[config.mk]
export PLATFORM = ihp-sg13g2
export DESIGN_NAME = pci_initiator
export DESIGN_NICKNAME = d
export VERILOG_FILES = /design/src/rtl/pci_initiator.sv
export SDC_FILE = /design/constraint.sdc
export NUM_CORES = 1
export LEC_CHECK = 0
export BUFFER_PORTS_ARGS = -buffer_cell sg13g2_buf_4
export CORE_UTILIZATION = 45
export CTS_CLUSTER_SIZE = 5
export DETAILED_ROUTE_END_ITERATION = 16
export GPL_TIMING_DRIVEN = 1
export PLACE_DENSITY_LB_ADDON = 0.05
export SETUP_SLACK_MARGIN = 0.05
export SLEW_MARGIN = 20
export SYNTH_ARGS = -nofsm -noshare
export SYNTH_HDL_FRONTEND = slang
export SYNTH_SLANG_ARGS = --single-unit
[constraint.sdc]
create_clock -name clk -period 1.4 [get_ports clk]
set_input_delay 0.07 -clock clk [delete_from_list [all_inputs] [get_ports clk]]
set_output_delay 0.07 -clock clk [all_outputs]
set_load 0.1 [all_outputs]
[src/rtl/pci_initiator.sv]
// -----------------------------------------------------------------------------
// pci_initiator
//   Bus-master side of the shared PCI-style bus. Requests the bus on REQ,
//   waits for GNT with FRAME/IRDY idle, runs one address phase and then a
//   burst of 1..MAX_BURST data phases paced by TRDY. Ends with a one-cycle
//   turnaround that pulses done, or abort when no target claimed the cycle
//   within DEVSEL_TIMEOUT data-phase cycles (master abort).
//
// Ports
//   clk, rst_n                 bus clock, synchronous active-low reset
//   start/cmd/addr/len         local command (accepted only while busy=0)
//   wr_data/wr_pop             show-ahead write word and its consume pulse
//   rd_data/rd_valid           captured read word and its valid pulse
//   busy/done/abort            transaction status
//   REQ/GNT                    arbitration handshake (active low)
//   FRAME_in/IRDY_in           sampled bus state (active low)
//   TRDY/DEVSEL                target ready / claim (active low)
//   FRAME_o/IRDY_o/C_BE_o      driven control, enabled by ctl_oe
//   AD_o/AD_oe/AD_i            address/data bus
// -----------------------------------------------------------------------------
module pci_initiator #(
    parameter int MAX_BURST      = 8,
    parameter int DEVSEL_TIMEOUT = 5
) (
    input  logic        clk,
    input  logic        rst_n,
    input  logic        start,
    input  logic [3:0]  cmd,
    input  logic [31:0] addr,
    input  logic [3:0]  len,
    input  logic [31:0] wr_data,
    output logic        wr_pop,
    output logic [31:0] rd_data,
    output logic        rd_valid,
    output logic        busy,
    output logic        done,
    output logic        abort,
    output logic        REQ,
    input  logic        GNT,
    input  logic        FRAME_in,
    input  logic        IRDY_in,
    input  logic        TRDY,
    input  logic        DEVSEL,
    output logic        FRAME_o,
    output logic        IRDY_o,
    output logic        ctl_oe,
    output logic [3:0]  C_BE_o,
    output logic [31:0] AD_o,
    output logic        AD_oe,
    input  logic [31:0] AD_i
);

    localparam int RW = $clog2(MAX_BURST + 1);
    localparam int CW = $clog2(DEVSEL_TIMEOUT + 1);

    typedef enum logic [2:0] {
        S_IDLE,
        S_REQ,
        S_ADDR,
        S_DATA,
        S_TURN
    } state_t;

    state_t        state, state_n;
    logic [3:0]    cmd_q, cmd_n;
    logic [31:0]   addr_q, addr_n;
    logic [RW-1:0] rem_q, rem_n;
    logic [CW-1:0] dcnt_q, dcnt_n;
    logic          mab_q, mab_n;        // in the FRAME-release cycle of a master abort
    logic          aborted_q, aborted_n;
    logic [31:0]   rd_data_q;
    logic          rd_valid_q;

    logic [RW-1:0] eff_len;
    logic          is_write;
    logic          last;
    logic          xfer;

    always_comb begin
        if (len == 4'd0)
            eff_len = RW'(1);
        else if (int'(len) > MAX_BURST)
            eff_len = RW'(MAX_BURST);
        else
            eff_len = RW'(len);
    end

    assign is_write = cmd_q[0];
    assign last     = (rem_q == RW'(1));
    // A data phase completes when the target is both claiming and ready.
    assign xfer     = (state == S_DATA) && !mab_q && !TRDY && !DEVSEL;

    // Next-state and output decode. Outputs are decoded from registered
    // state only, except wr_pop and write-phase AD_o, which follow the
    // show-ahead write word so a zero-wait burst can advance every cycle.
    always_comb begin
        state_n   = state;
        cmd_n     = cmd_q;
        addr_n    = addr_q;
        rem_n     = rem_q;
        dcnt_n    = dcnt_q;
        mab_n     = mab_q;
        aborted_n = aborted_q;

        REQ     = 1'b1;
        FRAME_o = 1'b1;
        IRDY_o  = 1'b1;
        ctl_oe  = 1'b0;
        C_BE_o  = 4'hF;
        AD_o    = '0;
        AD_oe   = 1'b0;
        busy    = 1'b0;
        done    = 1'b0;
        abort   = 1'b0;
        wr_pop  = 1'b0;

        case (state)
            S_IDLE: begin
                if (start) begin
                    cmd_n     = cmd;
                    addr_n    = addr;
                    rem_n     = eff_len;
                    dcnt_n    = '0;
                    mab_n     = 1'b0;
                    aborted_n = 1'b0;
                    state_n   = S_REQ;
                end
            end

            S_REQ: begin
                busy = 1'b1;
                REQ  = 1'b0;
                if (!GNT && FRAME_in && IRDY_in)
                    state_n = S_ADDR;
            end

            S_ADDR: begin
                busy    = 1'b1;
                FRAME_o = 1'b0;
                ctl_oe  = 1'b1;
                C_BE_o  = cmd_q;
                AD_o    = addr_q;
                AD_oe   = 1'b1;
                dcnt_n  = '0;
                state_n = S_DATA;
            end

            S_DATA: begin
                busy    = 1'b1;
                ctl_oe  = 1'b1;
                IRDY_o  = 1'b0;
                C_BE_o  = 4'h0;
                FRAME_o = mab_q || last;
                AD_oe   = is_write;
                AD_o    = is_write ? wr_data : '0;
                wr_pop  = xfer && is_write;
                if (mab_q) begin
                    state_n = S_TURN;
                end else if (xfer) begin
                    rem_n  = rem_q - RW'(1);
                    dcnt_n = '0;
                    if (last)
                        state_n = S_TURN;
                end else if (DEVSEL) begin
                    if (dcnt_q == CW'(DEVSEL_TIMEOUT - 1)) begin
                        aborted_n = 1'b1;
                        // FRAME still asserted: release it for one cycle first.
                        if (last)
                            state_n = S_TURN;
                        else
                            mab_n = 1'b1;
                    end else begin
                        dcnt_n = dcnt_q + CW'(1);
                    end
                end else begin
                    dcnt_n = '0;
                end
            end

            S_TURN: begin
                busy    = 1'b1;
                ctl_oe  = 1'b1;
                done    = !aborted_q;
                abort   = aborted_q;
                mab_n   = 1'b0;
                state_n = S_IDLE;
            end

            default: state_n = S_IDLE;
        endcase
    end

    always_ff @(posedge clk) begin
        if (!rst_n) begin
            state      <= S_IDLE;
            cmd_q      <= '0;
            addr_q     <= '0;
            rem_q      <= '0;
            dcnt_q     <= '0;
            mab_q      <= 1'b0;
            aborted_q  <= 1'b0;
            rd_data_q  <= '0;
            rd_valid_q <= 1'b0;
        end else begin
            state      <= state_n;
            cmd_q      <= cmd_n;
            addr_q     <= addr_n;
            rem_q      <= rem_n;
            dcnt_q     <= dcnt_n;
            mab_q      <= mab_n;
            aborted_q  <= aborted_n;
            rd_valid_q <= xfer && !is_write;
            if (xfer && !is_write)
                rd_data_q <= AD_i;
        end
    end

    assign rd_data  = rd_data_q;
    assign rd_valid = rd_valid_q;

endmodule

==> key figures, run 1 <==
Synthesis
  • Post-Syn Area: 0.007876 mm²
  • Synth unique cells: 30
  • Syn Area/Cell: 15.50 µm²
  • YS warnings: 1
  • Synth Instances: about 510
  • Flops & latches, synth: 81
  • Register area share after synthesis: 50.38%

Pwr
  • Pwr Density: 426.7 mW/mm²
  • Peak supply drop: 6.659 mV
  • Leak pwr: ~360 nW

Die
  • Tap Count: 0
  • # rows: 34
  • Initial core utilization: 46.43%
  • # IOs: 190
  • Core ar.: 0.01696 mm²
  • DIE AREA: 0.02799 mm²
  • Die Wd: 167.3 µm
  • Chip height: 167.3 µm

Clock network
  • Root buf cell: buf_4
  • Total CTS buffers: 17
  • Clock Latency Late Sink: 0.33 ns
  • CTS clk-pin slew, worst paths: 0.03 ns
  • Clk buf depth: 2
  • CTS Sinks: 81
  • H-Tree Depth: 4
  • CTS tree: done

STA
  • Tmin final: 1.398 ns
  • Final Hold Fails: 0
  • Final Max Tran Viols: 0
  • Worst slew pin tran: 0.2697 ns
  • Max Fclk: 715.2 MHz
  • Relative slew margins: 89.24%
  • Skew final: ~0.0030 ns
  • Period utilization: 99.87%
  • RSZ-0062 raised after global routing: true
  • Setup_tns: 0 ns
  • Final setup vio count: 0
  • Max-fanout violation count: 1

Critical path
  • CP Class: flip-flop to output port
  • Critical path startpoint category: flip-flop
  • Crit path DAT: 1.33 ns
  • Worst-path maximum fanout: 8
  • Worst Path Required: 1.33 ns
  • R2R cell count: 9
  • Worst setup EP type: output port

Routing
  • Initial drt markers: roughly 250
  • WL final: 21470 µm
  • Via Count: 4582
  • Drt wl/cell: 23.62 µm
  • Via-to-Cell Ratio: 5.041
  • Pre-antenna DRT Iters: 4
  • DRC: 0
  • ANT nets after route: 0

Min path
  • Hold crit path type: input port to flip-flop
  • Hold Path Stages: 4

Cells and area
  • Final Non-Filler Cells: 909
  • Final core utilization: roughly four fifths
  • Proportion of layout cells with a drive suffix above 1: 27.61%
  • # diodes: 0
  • Nets: 1008
  • Fill count: roughly 700
  • Area growth from synthesis to layout: 71.74%

Placed design
  • Dpl cells: 800
  • DP HPWL: 15680 µm
  • Port-buffer cells: 189
  • RePlAce Congestion: 0.5579

GRT
  • Vias in the first global route: 4703
  • Global route overflow: 0
  • Initial antenna violation count: 0
  • GRT Resource Usage Total: 10.31%
  • Largest net degree at the start of global routing: 17
  • Global-route wire length before repair: 33000 µm

Outcome
  • Outcome: finished with violations
  • Failing checks: fanout limit

Job
  • Max_cap viols: 0
-- metrics by stage --
step / setup WS [ns] / power, W / hold WS [ns] / cell area (µm²)
2_1_floorplan: 0.02504 / 0.003761 / 0.1758 / 8471
3_3_place_gp: 0.08897 / 0.004078 / 0.2383 / 11290
3_5_place_dp: 0.02385 / 0.004094 / 0.2418 / 11300
4_1_cts: 0.005456 / 0.005776 / 0.0003925 / 13290
5_1_grt: -0.09326 / 0.005990 / 0.02121 / 13530
6_report: 0.001873 / 0.005772 / 0.02786 / 13530
-- power by group --
part	internal (W)	switching, W
clock	0.000892	0.000631
combinational	0.000465	0.000489
sequential	0.00326	0.0000359
total	0.00462	0.00116
-- timing repair --
action | 4_1_cts | 5_1_grt
hold buffers | 69 | 1
setup buffers | 4 | 4
setup endpoints to repair | 51 | 84
hold endpoints to repair | 72 | 1
gates resized for setup | 49 | 28
pin swaps | 28 | 17
-- flip-flops by register name, summed over array words and instances, names as in the netlist --
name	count
rd_data	32
rem_q	4
addr_q	32
cmd_q	4
state	3
dcnt_q	3
aborted_q	1
rd_valid	1
mab_q	1
-- placed cells by master (no fill, tap or decap), drive strengths merged --
| cell | instances |
|---|---|
| or3 | 1 |
| nor4 | 2 |
| nand3b | 4 |
| nor2b | 7 |
| buf | 278 |
| nor2 | 11 |
| nor3 | 5 |
| and2 | 41 |
| and3 | 2 |
| nand2 | 113 |
| or2 | 7 |
| a21oi | 75 |
| tiehi | 81 |
| inv | 26 |
| nand3 | 6 |
| a22oi | 1 |
| nand2b | 38 |
| o21ai | 14 |
| a221oi | 6 |
| nand4 | 2 |
| dlygate4sd3 | 70 |
| a21o | 37 |
| dfrbpq | 81 |
| xnor2 | 1 |
-- cells by family after synthesis --
family	synth area share (%)
AO/OA/AOI/OAI	17.46
XOR/XNOR	0.1843
buffers and inverters	6.519
flip-flops	50.38
other	0.09215
AND/OR/NAND/NOR	25.36
-- path summary, 6_finish.rpt --
path / to / slack [ns] / startpoint
setup / recovery: wr_pop / 0.002 / state[1]
hold / removal: dcnt_q[0] / 0.03 / DEVSEL
setup reg to reg: rem_q[3] / 0.11 / state[1]
hold reg to reg: cmd_q[2] / 0.30 / cmd_q[2]
-- cells in the mapped netlist --
master / number / area share (%)
nor2_2: 2 / 0.28
a21o_1: 37 / 6.0
nor3_1: 5 / 0.58
nor2b_1: 6 / 0.69
buf_4: 1 / 0.18
buf_2: 3 / 0.35
o21ai_1: 14 / 1.6
and3_1: 2 / 0.32
a21oi_1: 75 / 8.6
xnor2_1: 1 / 0.18
buf_1: 30 / 2.8
nor4_1: 1 / 0.14
dfrbpq_1: 81 / 50
a22oi_1: 1 / 0.14
a221oi_1: 6 / 1.1
or3_1: 1 / 0.16
nand3b_1: 4 / 0.65
nand4_1: 2 / 0.28
inv_4: 1 / 0.14
nor2_1: 9 / 0.83
nand2_1: 113 / 10
and2_1: 41 / 4.7
nand2b_1: 38 / 4.4
inv_1: 10 / 0.69
or2_1: 7 / 0.81
nor4_2: 1 / 0.28
tiehi: 1 / 0.092
buf_8: 8 / 2.4
nor2b_2: 1 / 0.16
nand3_1: 6 / 0.69
-- layout make-up --
type | instances | area, µm² | area share (%)
Multi-Input combinational cell | 373 | 3404 | 25.16
Clock buffer | 17 | 391.9 | 2.897
Clock inverter | 15 | 81.65 | 0.6036
Inverter | 11 | 67.13 | 0.4963
Sequential cell | 81 | 3970 | 29.35
Timing Repair Buffer | 331 | 5024 | 37.14
Tie cell | 81 | 587.9 | 4.346
-- per-layer routing --
| layer | vias up | track usage [%] | routed length (µm) |
|---|---|---|---|
| Metal5 | - | 0 | 0 |
| Metal1 | 2439 | - | - |
| Metal4 | 0 | 0 | 504 |
| Metal2 | 2050 | 28.49 | 12320 |
| Metal3 | 93 | 14.42 | 8651 |
-- critical path, stage by stage, from the launching register on --
cell	delay (ns)
dfrbpq_2	0.19
nor2b_2	0.12
and2_2	0.13
inv_4	0.03
buf_1	0.08
buf_8	0.09
or3_1	0.17
nor2_2	0.08
buf_8	0.12
(Power assumes the default switching activity.)
==> inputs of run 2 (changes only) <==
Settings changed: CORE_UTILIZATION 45 to 46, CTS_BUF_LIST from default to sg13g2_buf_4 sg13g2_buf_8.
==> run 2 against run 1 <==
Fmax fell by 2.4%. Utilization rose by 2.3 points. Clock skew rose by 0.0033 ns. Clock-buffer cell count did not move. Sequential power barely moved. Clock power barely moved. The run ends with fanout limit, setup timing unresolved. Worst hold slack got worse by 0.0062 ns. Largest cell class unchanged. First-iteration DRC count rose by 9.1%. Flip-flop and latch count did not move. Worst setup slack got worse by 0.035 ns. Non-clock buffer count rose by 4.
==> key figures, run 2 (same netlist as run 1, synthesis figures left out) <==
STA
  • RSZ-0062 raised after global routing: true
  • Period utilization: 102.4%
  • Final Hold Fails: 0
  • Final setup vio count: 17
  • Min Hold Slack: between 0.02 and 0.025 ns
  • Final setup margin: -0.03319 ns
  • Setup_tns: -0.1548 ns
  • Max-fanout violation count: 1
  • Max Fclk: 697.7 MHz
  • Skew final: 0.006315 ns
  • Final Max Tran Viols: 0
  • Worst slew pin tran: just under 0.3 ns
  • Relative slew margins: 88.39%
  • Tmin final: 1.433 ns

Routing
  • Drt wl/cell: 24.68 µm
  • Via-to-Cell Ratio: 5.177
  • DRC: 0
  • Via Count: 4727
  • Initial drt markers: around 280
  • WL final: 22540 µm
  • ANT nets after route: 0
  • Pre-antenna DRT Iters: 6

Critical path
  • Worst Path Required: about 1.3 ns
  • Worst-path maximum fanout: 8
  • FF-to-FF Start: state[1]
  • Worst setup EP type: output port
  • R2R cell count: 11
  • Flop2flop setup slack: approximately 0.09 ns
  • CP Class: flip-flop to output port
  • Critical path startpoint category: flip-flop
  • Crit path DAT: 1.36 ns
  • Reg-to-reg endpoint: rd_data[22]

GRT
  • GR Layer Usage Metal2: 28.78%
  • Initial antenna violation count: 0
  • GRT Resource Usage Total: roughly a tenth
  • GRT Metal3 Usage: 14.69%
  • Global route overflow: 0
  • Routing usage on Metal4: 0%
  • Most Crowded Layer GR: Metal2
  • Largest net degree at the start of global routing: 17
  • Vias in the first global route: 4730
  • Global-route wire length before repair: 32820 µm

Clock network
  • Total CTS buffers: 17
  • Root buf cell: buf_4
  • Clk buf depth: 2
  • Clock Latency Late Sink: ~0.34 ns
  • H-Tree Depth: 4
  • CTS tree: done
  • CTS clk-pin slew, worst paths: 0.03 ns
  • CTS Sinks: 81

Die
  • # rows: 34
  • DIE AREA: 0.02751 mm²
  • # IOs: 190
  • Tap Count: 0
  • Die Wd: 165.9 µm
  • Initial core utilization: about 47%
  • Chip height: about 170 µm
  • Core ar.: roughly 0.017 mm²

Cells and area
  • Nets: approximately 1.0k
  • Fill count: 631
  • Register area: 0.003970 mm²
  • Commonest non-fill, non-tap cells in the layout: 160 x buf_4, 107 x nand2_1, 81 x tiehi
  • Area of the multi-input gates: between 0.003 and 0.004 mm²
  • Area growth from synthesis to layout: 74.80%
  • Cell area after layout: 0.01377 mm²
  • Most common cell after layout, fill and taps aside: buf_4
  • # diodes: 0
  • Final core utilization: 82.05%
  • Proportion of layout cells with a drive suffix above 1: 29.35%

Min path
  • Hold Path Stages: 4
  • Hold crit path type: input port to flip-flop
  • End of the worst hold path: dcnt_q[0]
  • Start point of the worst min-delay path: DEVSEL

Pwr
  • Leak pwr: 339.0 nW
  • Peak supply drop: roughly 8.9 mV
  • Pwr Density: about 420 mW/mm²

Placed design
  • DP HPWL: 15480 µm
  • Port-buffer cells: about 190
  • Area post-placement: 0.01127 mm²
  • RePlAce Congestion: 0.5818
  • Post-place setup slack: 0.03357 ns

Job
  • Max_cap viols: 0

Outcome
  • Failing checks: fanout limit, setup timing
  • Outcome: finished with violations
==> run 2: critical path, cell delays in order, from the launching register on <==
cell and delay [ns]:
dfrbpq_1 0.18, nor2b_2 0.12, and2_2 0.13, inv_4 0.03
nor2_2 0.10, buf_8 0.13, buf_16 0.08, a21o_1 0.13
buf_8 0.12
==> run 2: worst max path at each step <==
stage / from / end / slack, ns / cells past startpoint
2_1_floorplan: state[1] / AD_o[0] / 0.03 / 9
3_3_place_gp: state[1] / rd_data[5] / 0.09 / 9
3_5_place_dp: state[1] / rd_data[7] / 0.03 / 9
4_1_cts: state[1] / AD_o[7] / -0.04 / 8
5_1_grt: state[1] / AD_o[8] / -0.13 / 8
6_report: state[1] / AD_o[8] / -0.03 / 8
==> run 2: per-layer routing <==
metal / vias up / wire length [µm]
Metal1: 2455 / -
Metal2: 2136 / 12840
Metal3: 136 / 8933
Metal4: 0 / 763
Metal5: - / 0
==> run 2: where the power goes <==
| group | switching [W] | total (W) | internal (W) |
|---|---|---|---|
| logic | 0.000491 | 0.000947 | 0.000456 |
| registers | 0.0000371 | 0.00330 | 0.00326 |
| clock network | 0.000658 | 0.00155 | 0.000894 |
| total | 0.00119 | 0.00580 | 0.00461 |
==> run 2: layout make-up <==
class	count	area share [%]
inverter	11	0.4876
tie	81	4.270
multi-input combinational	373	25.34
timing repair buffer	335	37.63
clock inverter	15	0.5930
sequential	81	28.83
clock buffer	17	2.847
==> run 2: what timing repair did <==
| action | 4_1_cts | 5_1_grt |
|---|---|---|
| setup endpoints to repair | 44 | 73 |
| setup buffers | 6 | 7 |
| pin swaps | 21 | 10 |
| hold buffers | 70 | 1 |
| gates resized for setup | 49 | 49 |
| hold endpoints to repair | 74 | 1 |
| gates cloned | 0 | 0 |
==> run 2: per-stage QoR <==
stage	std cells	power (W)
2_1_floorplan	588	0.003761
3_3_place_gp	797	0.004067
3_5_place_dp	797	0.004083
4_1_cts	905	0.005773
5_1_grt	913	0.006005
6_report	913	0.005795
==> inputs of run 3 (changes only) <==
==> constraint.sdc (replaced) <==
create_clock -name clk -period 1.4 [get_ports clk]
set_input_delay 0.14 -clock clk [delete_from_list [all_inputs] [get_ports clk]]
set_output_delay 0.14 -clock clk [all_outputs]
set_load 0.1 [all_outputs]
==> run 3 against run 2 <==
The flow still finishes with violations (fanout limit, setup timing). Largest cell class unchanged. Cell count up 0.66%. Worst setup slack worse by 0.039 ns. Register-to-register slack worse by 0.13 ns. Clock skew down 0.00081 ns. Global-route usage up 0.33 points.
==> key figures, run 3 (same netlist as run 1, synthesis figures left out) <==
GRT
  • Global-route wire length before repair: 33830 µm
  • Global route overflow: 0
  • Vias in the first global route: 4883
  • Initial antenna violation count: 0
  • Largest net degree at the start of global routing: 17
  • GRT Resource Usage Total: 10.77%

STA
  • Max Fclk: 679.4 MHz
  • Setup_tns: -1.762 ns
  • Final setup vio count: 39
  • Skew final: about 0.0055 ns
  • Final Hold Fails: 0
  • Min Hold Slack: 0.06852 ns
  • Period utilization: 105.1%
  • RSZ-0062 raised after global routing: true
  • Max-fanout violation count: 1
  • Final setup margin: -0.07181 ns
  • Tmin final: 1.472 ns
  • Relative slew margins: 92.15%
  • Worst slew pin tran: 0.1968 ns
  • Final Max Tran Viols: 0

Critical path
  • Worst-path maximum fanout: 8
  • CP Class: flip-flop to output port
  • Crit. Startpoint: state[1]
  • Worst setup EP type: output port
  • FF-to-FF Start: state[1]
  • Worst Path Required: 1.26 ns
  • Crit path DAT: about 1.3 ns
  • Critical path startpoint category: flip-flop

Outcome
  • Outcome: finished with violations
  • Failing checks: fanout limit, setup timing

Routing
  • WL final: 22660 µm
  • Pre-antenna DRT Iters: 4
  • Drt wl/cell: 24.66 µm
  • ANT nets after route: 0
  • Via-to-Cell Ratio: about 5.2
  • Initial drt markers: 220
  • DRC: 0
  • Via Count: between 4k and 5k

Clock network
  • Total CTS buffers: 17
  • CTS tree: done
  • CTS Sinks: 81
  • H-Tree Depth: 4
  • Clock Latency Late Sink: 0.34 ns
  • CTS clk-pin slew, worst paths: 0.04 ns
  • Root buf cell: buf_4
  • Clk buf depth: 2

Die
  • Tap Count: 0
  • Die Wd: 165.9 µm
  • Initial core utilization: 46.94%
  • Core ar.: 0.01678 mm²
  • Chip height: 165.9 µm
  • # rows: 34
  • # IOs: 190
  • DIE AREA: 0.02751 mm²

Job
  • Max_cap viols: 0

Pwr
  • Pwr Density: 414.2 mW/mm²
  • Power Total: 0.005842 W
  • Peak supply drop: 6.992 mV
  • Leak pwr: around 340 nW

Cells and area
  • Most common cell after layout, fill and taps aside: buf_4
  • Area growth from synthesis to layout: 79.06%
  • # diodes: 0
  • Proportion of layout cells with a drive suffix above 1: 31.34%
  • Nets: 1018
  • Commonest non-fill, non-tap cells in the layout: 154 x buf_4, 105 x nand2_1, 81 x tiehi
  • Fill count: 557

Placed design
  • RePlAce Congestion: 0.5787
  • Post-place setup slack: 0.04165 ns
  • DP HPWL: 15320 µm
  • Port-buffer cells: 189

Min path
  • Start point of the worst min-delay path: len[3]
  • Hold crit path type: input port to flip-flop
[run 3: cell count changes in the layout (fill, tap and decap cells not counted), moves of 3 or more]
| cell | delta |
|---|---|
| buf_8 | +16 |
| buf_1 | -7 |
| buf_4 | -6 |
| buf_2 | +3 |
[run 3: power breakdown]
part	internal, W	switching, W
combinational	0.000498	0.000503
sequential	0.00326	0.0000381
clock	0.000895	0.000649
total	0.00465	0.00119
[run 3: critical path: stages, from the launching register on]
cell and delay (ns):
dfrbpq_1 0.18, nor2b_2 0.13, and2_2 0.14, inv_4 0.03, nor2_2 0.06, buf_8 0.11
buf_2 0.09, a21o_1 0.13, buf_8 0.12
[run 3: final timing paths]
kind                  to  slack (ns)  depth (start not counted)
max reg2reg  rd_data[30]       -0.04                         11
max             AD_o[24]       -0.07                          8
min reg2reg   addr_q[13]        0.30                          2
min             rem_q[0]        0.07                          4
[run 3: final cells by class]
type                            count  area, µm²  share of cell area (%)
Timing Repair Buffer              341       5505                   39.03
Tie cell                           81      587.9                   4.168
Clock buffer                       17      391.9                   2.779
Clock inverter                     15      81.65                  0.5789
Inverter                           11      67.13                  0.4760
Sequential cell                    81       3972                   28.16
Multi-Input combinational cell    373       3498                   24.80
[run 3: layer usage]
metal,wire (µm),global-route usage (%)
Metal5,0,0
Metal4,693,0.2793
Metal3,9143,15.23
Metal2,12820,29.32
[run 3: through the flow]
stage / instances / util, % / instance area [µm²]
after floorplan: 588 / - / 8477
after global placement: 801 / 67.27 / 11290
after detailed placement: 801 / 67.27 / 11290
after CTS: 914 / 80.58 / 13520
after global routing: 919 / 84.05 / 14100
final: 919 / 84.05 / 14100
[run 3: repair_timing]
action	4_1_cts	5_1_grt
endpoints found under the setup margin	42	105
resized for setup	69	75
setup buffers	13	7
endpoints found under the hold margin	70	0
hold buffers	69	0
pin swaps	32	21
